## src/rtl/cpu_loader.sv

```systemverilog
// Boot loader: holds the core in reset, writes a byte-streamed image into instruction memory, then releases the core.
// Optional trailing checksum byte enabled by defining CPU_LOADER_CHECKSUM_EN.
module cpu_loader #(
    parameter int width       = 16,
    parameter int iaddr_width = 10
) (
    input  logic                   clk,
    input  logic                   reset,
    input  logic [7:0]             rx_data,
    input  logic                   rx_valid,
    output logic                   rx_ready,
    input  logic                   start,
    output logic [iaddr_width-1:0] imem_addr,
    output logic [width-1:0]       imem_wdata,
    output logic                   imem_we,
    output logic                   cpu_reset,
    output logic                   done,
    output logic                   error
);

    typedef enum logic [2:0] {
        CNT_LO, CNT_HI, W_LO, W_HI, CSUM, LAST, RUN, ERR
    } state_t;

    state_t                 state, state_nxt;
    logic [15:0]            cnt;
    logic [15:0]            n_now;
    logic [7:0]             lo_byte;
    logic [iaddr_width:0]   widx;
    logic                   xfer;
    logic                   last_word;
`ifdef CPU_LOADER_CHECKSUM_EN
    logic [7:0]             csum;
    logic [7:0]             csum_nxt;
    assign csum_nxt = csum + rx_data;
`endif

    assign xfer      = rx_valid & rx_ready;
    assign n_now     = {rx_data, cnt[7:0]};
    // Index is one bit wider than the address so a full 2**iaddr_width image never wraps.
    assign last_word = (32'(widx) + 32'd1) == 32'(cnt);

    always_ff @(posedge clk or posedge reset) begin
        if (reset) state <= CNT_LO;
        else       state <= state_nxt;
    end

    always_comb begin
        state_nxt = state;
        rx_ready  = 1'b0;
        case (state)
            CNT_LO: begin
                rx_ready = 1'b1;
                if (rx_valid) state_nxt = CNT_HI;
            end
            CNT_HI: begin
                rx_ready = 1'b1;
                if (rx_valid) begin
                    if (32'(n_now) > (32'd1 << iaddr_width)) state_nxt = ERR;
`ifdef CPU_LOADER_CHECKSUM_EN
                    else if (n_now == 16'd0)                 state_nxt = CSUM;
`else
                    else if (n_now == 16'd0)                 state_nxt = LAST;
`endif
                    else                                     state_nxt = W_LO;
                end
            end
            W_LO: begin
                rx_ready = 1'b1;
                if (rx_valid) state_nxt = W_HI;
            end
            W_HI: begin
                rx_ready = 1'b1;
                if (rx_valid) begin
`ifdef CPU_LOADER_CHECKSUM_EN
                    state_nxt = last_word ? CSUM : W_LO;
`else
                    state_nxt = last_word ? LAST : W_LO;
`endif
                end
            end
`ifdef CPU_LOADER_CHECKSUM_EN
            CSUM: begin
                rx_ready = 1'b1;
                if (rx_valid) state_nxt = (csum_nxt == 8'h00) ? LAST : ERR;
            end
`endif
            // One idle cycle so the final write lands before the core leaves reset.
            LAST:    state_nxt = RUN;
            RUN:     if (start) state_nxt = CNT_LO;
            ERR:     if (start) state_nxt = CNT_LO;
            default: state_nxt = ERR;
        endcase
    end

    always_ff @(posedge clk or posedge reset) begin
        if (reset) begin
            cnt        <= '0;
            lo_byte    <= '0;
            widx       <= '0;
            imem_addr  <= '0;
            imem_wdata <= '0;
            imem_we    <= 1'b0;
            cpu_reset  <= 1'b1;
            done       <= 1'b0;
            error      <= 1'b0;
`ifdef CPU_LOADER_CHECKSUM_EN
            csum       <= '0;
`endif
        end else begin
            imem_we   <= 1'b0;
            cpu_reset <= (state_nxt != RUN);
            done      <= (state_nxt == RUN);
            error     <= (state_nxt == ERR);
            if (xfer) begin
                case (state)
                    CNT_LO: cnt[7:0]  <= rx_data;
                    CNT_HI: cnt[15:8] <= rx_data;
                    W_LO:   lo_byte   <= rx_data;
                    W_HI: begin
                        imem_we    <= 1'b1;
                        imem_wdata <= {rx_data, lo_byte};
                        imem_addr  <= widx[iaddr_width-1:0];
                        widx       <= widx + 1'b1;
                    end
                    default: ;
                endcase
`ifdef CPU_LOADER_CHECKSUM_EN
                csum <= csum_nxt;
`endif
            end
            if ((state == RUN || state == ERR) && start) begin
                widx <= '0;
`ifdef CPU_LOADER_CHECKSUM_EN
                csum <= '0;
`endif
            end
        end
    end

endmodule

```

## config.mk

```make
export PLATFORM = ihp-sg13g2
export DESIGN_NAME = cpu_loader
export DESIGN_NICKNAME = d
export VERILOG_FILES = /design/src/rtl/cpu_loader.sv
export SDC_FILE = /design/constraint.sdc
export NUM_CORES = 1
export LEC_CHECK = 0
export BUFFER_PORTS_ARGS = -buffer_cell sg13g2_buf_2
export CAP_MARGIN = 20
export CELL_PAD_IN_SITES_DETAIL_PLACEMENT = 1
export CELL_PAD_IN_SITES_GLOBAL_PLACEMENT = 2
export CORE_ASPECT_RATIO = 1.4
export CORE_MARGIN = 24
export CORE_UTILIZATION = 44
export DETAILED_ROUTE_END_ITERATION = 6
export PLACE_DENSITY = 0.91
export SLEW_MARGIN = 20
export SYNTH_ARGS = -nofsm -noshare
export SYNTH_HDL_FRONTEND = slang
export SYNTH_SLANG_ARGS = --single-unit
```

## constraint.sdc

```tcl
create_clock -name clk -period 3 [get_ports clk]
set_input_delay 0.15 -clock clk [delete_from_list [all_inputs] [get_ports clk]]
set_output_delay 0.15 -clock clk [all_outputs]
set_load 0.01 [all_outputs]
```

== Yosys cells after proc, flatten, opt, wreduce, memory -nomap -nowiden ==
Index checks and enable logic that the tools add are counted.

* Register bits: 68
* Bits of input ports: 12
* Output and inout bits: 31
* Logic and storage cells: 53

* Add/subtract/negate cells: 2
* Order comparisons: 1
* Bitwise operators: 1
* Mux-type cells: 15
* Reductions and logical operators: 13
* Equal/unequal tests: 10

{| class="wikitable"
|+ Operators by type and width
! operator !! number
|-
| 2-to-1 mux 11 bit || 3
|-
| 2-to-1 mux 3 bit || 8
|-
| case mux 3 bit (6 select lines) || 1
|-
| equality test 12 x 16 -> 1 bit || 1
|-
| > comparator 16 x 11 -> 1 bit, second input constant || 1
|-
| zero test 16 bit || 1
|-
| equality test 3 bit, second input constant || 5
|-
| adder 11 x 1 -> 12 bit, second input constant || 1
|-
| adder 11 x 1 -> 11 bit, second input constant || 1
|-
| AND reduction 2 bit || 5
|-
| equality test 3 x 2 -> 1 bit, second input constant || 2
|-
| nonzero test 2 bit || 2
|-
| OR reduction 4 bit || 1
|-
| equality test 3 x 1 -> 1 bit, second input constant || 1
|-
| zero test 3 bit || 1
|-
| 2-to-1 mux 1 bit || 3
|-
| != test 3 bit, second input constant || 1
|-
| OR reduction 2 bit || 1
|-
| bitwise AND 1 bit || 1
|-
| logical AND 1 bit || 1
|-
| logical OR 1 bit || 1
|}

== Logic depth before layout (Yosys ltp) ==
Gate-level depths: netlist of the first run.

* Depth in word-level cells: 6
* Depth in mapped cells: 8
* Depth with buffers taken out: 7

== Least setup slack after synthesis of the first run ==
Ideal clock, no wire load.

* Kind: flip-flop to flip-flop
* From: register widx[0]
* To: register error
* Slack: 1572 ps
* Clock period less this slack: 1428 ps
* Data required time: 2883 ps
* Path buffers: 1
* Cell stages (with the launch flop): 9
* Library setup time: 117 ps
* Arrival: 1310 ps
* Path through: dfrbpq_1 > buf_16 > nand3_1 > nor2_2 > and3_2 > xnor2_1 > nand4_1 > o21ai_1 > and2_1

* Cells in the longest elaborated chain, start to end: 6

{| class="wikitable"
|+ Ends and longest elaborated chain
! what !! line !! source
|-
| from (decl) || 29 || <nowiki>logic [iaddr_width:0] widx;</nowiki>
|-
| from (signal assigned) || 124 || <nowiki>widx <= widx + 1'b1;</nowiki>
|-
| adder 11 x 1 -> 12 bit || 41 || <nowiki>assign last_word = (32'(widx) + 32'd1) == 32'(cnt);</nowiki>
|-
| equality test 12 x 16 -> 1 bit || 41 ||
|-
| 2-to-1 mux 3 bit || 78 || <nowiki>state_nxt = last_word ? LAST : W_LO;</nowiki>
|-
| 2-to-1 mux 3 bit || 74 || <nowiki>if (rx_valid) begin</nowiki>
|-
| case mux 3 bit (6 select lines) || 51 || <nowiki>case (state)</nowiki>
|-
| net state_nxt[0] || 25 || <nowiki>state_t state, state_nxt;</nowiki>
|-
| equality test 3 bit || 114 || <nowiki>error <= (state_nxt == ERR);</nowiki>
|-
| to (signal assigned) || 114 ||
|-
| to (decl) || 18 || <nowiki>output logic error</nowiki>
|}

The timed path passes the listed nets, and every way through them passes these cells.
A chain may end at the register's enable or synchronous reset.

== Final worst setup path of the first run ==
* From: register widx[1]
* To: register error

The elaborated chain is that of the path after synthesis.

==> results of run 1 <==
-- sequential cells by signal (all words and copies together) (netlist names) --
signal and flops:
cnt 16, imem_wdata 16, widx 11, imem_addr 10
lo_byte 8, state 3, cpu_reset 1, done 1
error 1, imem_we 1
-- critical path, cell delays in order, from the launching register on --
cell,delay [ps]
sg13g2_dfrbpq_1,200
sg13g2_buf_1,180
sg13g2_and4_1,260
sg13g2_a21oi_1,120
sg13g2_nor4_1,160
sg13g2_a21o_1,110
sg13g2_nand4_1,180
sg13g2_o21ai_1,230
sg13g2_and2_1,130
-- cells by family (layout without fill, tap and decap cells) --
kind of cell | Yosys count | after routing | synth area share, %
flops | 68 | 68 | 58.0
mux | 50 | 50 | 15.8
xor+xnor | 12 | 12 | 3.03
compound gates | 48 | 48 | 7.67
simple gates | 76 | 76 | 11.9
buf+inv | 24 | 106 | 3.60
-- per-layer routing --
metal	GRT usage (%)	up-vias
Metal5	0	-
Metal4	0.0870	0
Metal3	8.15	17
Metal2	15.8	1063
Metal1	-	1186
-- power by group through the flow --
stage	clock network, mW	logic [mW]	registers [mW]
after detailed placement	0	0.808	1.88
after global routing	0.717	0.885	1.90
after floorplan	0	0.556	1.87
after global placement	0	0.794	1.87
after CTS	0.684	0.814	1.87
final	0.671	0.801	1.87
-- worst paths after layout --
path / startpoint / to / slack (ps) / cells after the start
max: widx[1]$_DFFE_PP0P_ / error$_DFF_PP0_ / 1320 / 8
min in group asynchronous: reset / imem_wdata[3]$_DFFE_PP0P_ / 120 / 2
max in group asynchronous: reset / lo_byte[6]$_DFFE_PP0P_ / 2110 / 5
min: rx_data[1] / cnt[9]$_DFFE_PP0P_ / 40 / 2
max reg2reg: widx[1]$_DFFE_PP0P_ / error$_DFF_PP0_ / 1320 / 8
min reg2reg: imem_addr[3]$_DFFE_PP0P_ / imem_addr[3]$_DFFE_PP0P_ / 280 / 2
-- synthesized netlist by cell type, drive strengths merged --
cell | instances | area (um^2)
nor3 | 4 | 36.3
nand3b | 2 | 25.4
o21ai | 31 | 281
mux2 | 50 | 907
nor2b | 6 | 54.4
a21oi | 15 | 136
xor2 | 6 | 87.1
buf | 11 | 136
nor4 | 5 | 54.4
nand3 | 7 | 63.5
nor2 | 18 | 134
or2 | 2 | 18.1
nand2 | 14 | 102
inv | 13 | 70.8
xnor2 | 6 | 87.1
and3 | 3 | 38.1
nand4 | 6 | 65.3
dfrbpq | 68 | 3330
or4 | 1 | 14.5
nand2b | 3 | 27.2
a21o | 1 | 12.7
and4 | 1 | 14.5
a22oi | 1 | 10.8
and2 | 4 | 36.3
-- metrics by stage --
step                      power, mW  cells  cell area [um^2]  setup WS, ps  util (%)
after floorplan                2.42    278              5740          1450         -
after global placement         2.67    331              6150          1380      48.2
after detailed placement       2.69    331              6150          1340      48.2
after CTS                      3.37    360              6610          1340      51.8
after global routing           3.51    360              6610          1170      51.8
final                          3.34    360              6610          1320      51.8
-- cell type report --
cell class	count	area, um^2
multi-input combinational	186	2210
fill	813	6160
sequential	68	3330
inverter	13	70.8
clock inverter	12	65.3
clock buffer	17	392
timing repair buffer	64	541
==> results by group, run 1 <==
GRT
  • Overall overflow remaining after global route: 0
  • Wire length of the first global-routing pass: approximately 17,000 um
  • Maximum number of pins on one net before global-route repair: 17
  • Tot GR Track Use: slightly below 6%
  • Initial antenna violation count: 0
  • Vias in the first global route: 2,467

Die
  • Die Footprint: ~26,000 um^2
  • Die Height: 183 um
  • Horizontal extent of the die: around 140 um
  • Site row count: 35
  • Core ar.: 12,800 um^2
  • Number of top-level pins: 43
  • Starting density of the core: about 45%
  • Tap cell count: 0

Power and ir drop
  • Int Power: 2.55 mW
  • Total net switching power: slightly below 0.8 mW
  • Part of the power in the clock network: roughly a fifth
  • LEAKAGE: roughly 400 nW
  • Total power per unit cell area: a little over 500 nW/um^2
  • VDD IR max: ~4.8 mV
  • Comb power frac: between 20% and 30%
  • Part of the total power dissipated in sequential elements: 55.9%
  • Switching share of power: a little under a quarter

Clock network
  • Clock Pin Slew Worst Setup and Hold Paths: ~30 ps
  • Number of cells upsized or downsized after cts: 0
  • Longest Clk Path Bufs: 2
  • CTS sink cnt: just under 70
  • TritonCTS clock tree: built
  • Number of H-tree levels: 4
  • Count of hold-fix buffers inserted at cts: 0
  • Clock latency on the worst-skew pair: approximately 340 ps
  • Clk Tree Root Cell: sg13g2_buf_4
  • Post-CTS setup repair buffer count: 0
  • Number of buffers added by the clock tree synthesis step: 17

Cells and area
  • Top library cells by usage in the layout, fill and taps aside: sg13g2_dfrbpq_1 (68), sg13g2_mux2_1 (50), sg13g2_buf_2 (42), sg13g2_o21ai_1 (31), sg13g2_inv_1 (25)
  • Net count reported at finish: 362
  • Most common cell after layout, fill and taps aside: sg13g2_dfrbpq_1
  • Antenna diode count: 0
  • Fraction of final layout cells sized beyond drive strength 1: 16.9%
  • Synthesis-to-layout area growth: 15.0%

STA
  • Worst hold margin: approximately 44 ps
  • Headroom to the max-slew limit: about two thirds
  • Number of max-fanout violations in the final report: 1
  • Final Critical Period: 1680 ps
  • Least-Margin Pin Slew: 880 ps
  • Timing-limited maximum frequency: 595 MHz
  • Final count of pins violating max slew: 0
  • Total negative setup slack: 0 ps
  • Final number of setup-violating endpoints: 0
  • Tcrit/Tclk final: between 50% and 60%
  • Hold violation total from the final report: 0
  • Unrepaired setup endpoints after global routing: no
  • Fin Clk Skew: 5.89 ps

Status
  • Violations in the final reports: max-fanout violations
  • Run status: complete, but fails checks

Route
  • Routed length on Metal3: 4320 um
  • Max layer used: Metal4
  • Final wirelength: about 11,000 um
  • Via total after detailed routing: between 2,000 and 2,500
  • Metal4 layer wire length in the routed design: 84 um
  • Detail-routed via count per cell: 6.29
  • Number of antenna-violating nets in the routed design: 0
  • Average wire per cell in the routed design: slightly below 30 um
  • Detailed-router iteration count before antenna repair: 4
  • Detailed Route Iter0 Violations: 83
  • Number of remaining DRC errors: 0
  • Routed length on Metal2: approximately 6300 um

Synthesis
  • Post-Synthesis Net Count: 290
  • Post-Syn Area: roughly 5700 um^2
  • Synthesized area divided by synthesized cell count: approximately 21 um^2
  • Count of cell types in the netlist: 29
  • Sequential-to-total area share from yosys stat: between 50 and 60%
  • Synth Warn #: 1
  • Seq cells post-synth: between 60 and 70
  • Mapped Cells: approximately 280

Placed design
  • Final estimated routing congestion in global placement: between 0.4 and 0.5
  • Port Buffer Count: between 40 and 50
  • Detailed Place HPWL: between 8000 and 9000 um

Critical path
  • Element type at the critical path start: flop
  • CP Data Arrival Time: about 1900 ps
  • Data required, critical path: between 3000 and 4000 ps
  • Crit end category: flop
  • Crit Path Class: reg2reg
  • Largest fanout of any net on the critical path: 8

Flow run
  • Maximum capacitance violations: 0

Worst hold path
  • Worst hold path class: in2reg
Power figures use the tool's default switching activity.
==> inputs of run 2 (changes only) <==
--- a/config.mk
+++ b/config.mk
@@ -11,9 +11,9 @@
 export CELL_PAD_IN_SITES_GLOBAL_PLACEMENT = 2
 export CORE_ASPECT_RATIO = 1.4
 export CORE_MARGIN = 24
-export CORE_UTILIZATION = 44
+export CORE_UTILIZATION = 41
 export DETAILED_ROUTE_END_ITERATION = 6
-export PLACE_DENSITY = 0.91
+export PLACE_DENSITY = 0.86
 export SLEW_MARGIN = 20
 export SYNTH_ARGS = -nofsm -noshare
 export SYNTH_HDL_FRONTEND = slang
==> constraint.sdc (replaced) <==
create_clock -name clk -period 1.7 [get_ports clk]
set_input_delay 0.085 -clock clk [delete_from_list [all_inputs] [get_ports clk]]
set_output_delay 0.085 -clock clk [all_outputs]
set_load 0.01 [all_outputs]
==> results by group, run 2 (synthesis gave the netlist of run 1 again) <==
Status
  • Run status: complete, but fails checks
  • Violations in the final reports: max-fanout violations

GRT
  • Maximum number of pins on one net before global-route repair: 17 (unchanged)
  • Initial antenna violation count: 0 (unchanged)
  • Tot GR Track Use: 5.79% (+0.026 points)
  • Wire length of the first global-routing pass: 17,600 um (+4.1%)
  • Overall overflow remaining after global route: 0 (unchanged)
  • Vias in the first global route: 2,483 (+0.65%)

STA
  • Least-Margin Pin Slew: 478 ps (-402 ps)
  • Headroom to the max-slew limit: 81.0% (+16 points)
  • Final number of setup-violating endpoints: 0 (unchanged)
  • Timing-limited maximum frequency: 625 MHz (+5.0%)
  • Final Critical Period: 1600 ps (-80.1 ps)
  • Final count of pins violating max slew: 0 (unchanged)
  • Hold violation total from the final report: 0 (unchanged)
  • Number of max-fanout violations in the final report: 1 (unchanged)
  • Fin Clk Skew: 4.15 ps (-1.73 ps)
  • Tcrit/Tclk final: 94.2% (+38 points)
  • Setup ws final: 99.3 ps (-1220 ps)
  • Total negative setup slack: 0 ps (unchanged)
  • Worst hold margin: 32.4 ps (-11.6 ps)

Placed design
  • Detailed Place HPWL: 8640 um (+5.3%)
  • Port Buffer Count: 42 (unchanged)
  • Minimum setup slack after placement: 45.3 ps (-1300 ps)
  • Final estimated routing congestion in global placement: 0.488 (-0.77%)

Die
  • Starting density of the core: 42.3% (-2.7 points)
  • Number of top-level pins: 43 (unchanged)
  • Die Footprint: 27,800 um^2 (+5.1%)
  • Die Height: 188 um (+2.7%)
  • Site row count: 36 (+2.9%)
  • Tap cell count: 0 (unchanged)
  • Core ar.: 13,600 um^2 (+6.4%)
  • Horizontal extent of the die: 148 um (+2.4%)

Worst hold path
  • Worst min-delay path endpoint: cnt[2]$_DFFE_PP0P_
  • Worst hold path class: in2reg
  • Cells on Worst Hold Path: 2 (unchanged)
  • Worst hold path startpoint: rx_data[2]

Route
  • Final wirelength: 11,200 um (+4.8%)
  • Number of antenna-violating nets in the routed design: 0 (unchanged)
  • Metal4 layer wire length in the routed design: 275 um (+230%)
  • Detailed Route Iter0 Violations: 92 (+11%)
  • Number of remaining DRC errors: 0 (unchanged)
  • Routed length on Metal2: 6490 um (+3.7%)
  • Average wire per cell in the routed design: 29.7 um (+0.38%)
  • Via total after detailed routing: 2,300 (+1.5%)
  • Detail-routed via count per cell: 6.12 (-2.8%)
  • Routed length on Metal3: 4410 um (+2.1%)
  • Detailed-router iteration count before antenna repair: 4 (unchanged)

Power and ir drop
  • LEAKAGE: 434 nW (+9.7%)
  • VDD IR max: 9.99 mV (+110%)
  • Design Power: 5.93 mW (+78%)
  • Total power per unit cell area: 872 nW/um^2 (+73%)

Clock network
  • Number of buffers added by the clock tree synthesis step: 17 (unchanged)
  • Longest Clk Path Bufs: 2 (unchanged)
  • Clock latency on the worst-skew pair: 330 ps (about the same)
  • Number of H-tree levels: 4 (unchanged)
  • Number of cells upsized or downsized after cts: 0 (unchanged)
  • Clock Pin Slew Worst Setup and Hold Paths: 30 ps (about the same)
  • Clk Tree Root Cell: sg13g2_buf_4
  • CTS sink cnt: 68 (unchanged)
  • TritonCTS clock tree: built

Critical path
  • Worst flop-to-flop path startpoint: widx[3]$_DFFE_PP0P_
  • Data required, critical path: 1920 ps (-1300 ps)
  • Minimum setup slack among reg-to-reg paths: 100 ps (-1220 ps)
  • Crit Path Class: reg2reg
  • Endpoint of the worst-slack reg-to-reg timing path: error$_DFF_PP0_
  • Crit end category: flop
  • Largest fanout of any net on the critical path: 5 (-3)
  • Element type at the critical path start: flop
  • CP Data Arrival Time: 1820 ps (-80 ps)
  • Worst R2R Path Depth: 8 (unchanged)

Cells and area
  • Top library cells by usage in the layout, fill and taps aside: sg13g2_dfrbpq_1 (68), sg13g2_mux2_1 (50), sg13g2_buf_2 (45), sg13g2_o21ai_1 (31), sg13g2_buf_1 (27)
  • Synthesis-to-layout area growth: 18.4%
  • Number of filler cells placed in the layout: 888 (+9.2%)
  • Largest registers in the final layout: cnt x16, imem_wdata x16, widx x11
  • Fraction of final layout cells sized beyond drive strength 1: 17.3% (+0.34 points)
  • Antenna diode count: 0 (unchanged)
  • Net count reported at finish: 378 (+4.4%)
  • Most common cell after layout, fill and taps aside: sg13g2_dfrbpq_1
  • Multi-input gate area in the final layout: 2210 um^2 (unchanged)
  • Total area of sequential cells: 3330 um^2 (unchanged)

Flow run
  • Maximum capacitance violations: 0 (unchanged)
## run 2: worst max path at each step
stage	from	endpoint	slack, ps	cells past startpoint
finish	widx[3]$_DFFE_PP0P_	error$_DFF_PP0_	100	8
CTS	widx[0]$_DFFE_PP0P_	error$_DFF_PP0_	30	7
detailed placement	widx[0]$_DFFE_PP0P_	error$_DFF_PP0_	50	7
floorplan	reset	cnt[0]$_DFFE_PP0P_	220	1
global route	widx[3]$_DFFE_PP0P_	error$_DFF_PP0_	-20	9
global placement	widx[3]$_DFFE_PP0P_	error$_DFF_PP0_	140	7
## run 2: metrics by stage
stage	area [um^2]	cells	util [%]
after floorplan	5740	278	-
after global placement	6210	338	45.7
after detailed placement	6210	338	45.7
after CTS	6780	374	49.9
after global routing	6800	376	50.0
final	6800	376	50.0
## run 2: cell type report
class | count | area share, %
clock buffer | 17 | 5.76
clock inverter | 12 | 0.961
inverter | 13 | 1.04
multi-input combinational | 186 | 32.5
sequential | 68 | 49.0
timing repair buffer | 80 | 10.8
## run 2: where the power goes
group          total [mW]  internal, mW  switching [mW]
Sequential           3.31          3.02           0.287
Combinational        1.43         0.774           0.655
Clock                1.19         0.730           0.461
## run 2: critical path, stage by stage, from the launching register on
cell and delay, ps:
sg13g2_dfrbpq_1 230, sg13g2_nand4_1 160, sg13g2_nor2_2 130, sg13g2_nand4_1 170
sg13g2_mux2_1 170, sg13g2_nand4_1 240, sg13g2_o21ai_1 160, sg13g2_buf_2 130
sg13g2_and2_1 90
## run 2: timing repair
item	CTS	global route
setup endpoints to repair	0	2
hold buffers	7	0
hold endpoints to repair	28	0
setup buffers	0	2
## run 2: per-layer routing
| layer | up-vias | part of all wire (%) | global-route usage, % |
|---|---|---|---|
| Metal5 | - | 0 | 0 |
| Metal4 | 0 | 2.5 | 0 |
| Metal3 | 27 | 39 | 8.28 |
| Metal2 | 1057 | 58 | 15.7 |
| Metal1 | 1216 | - | - |
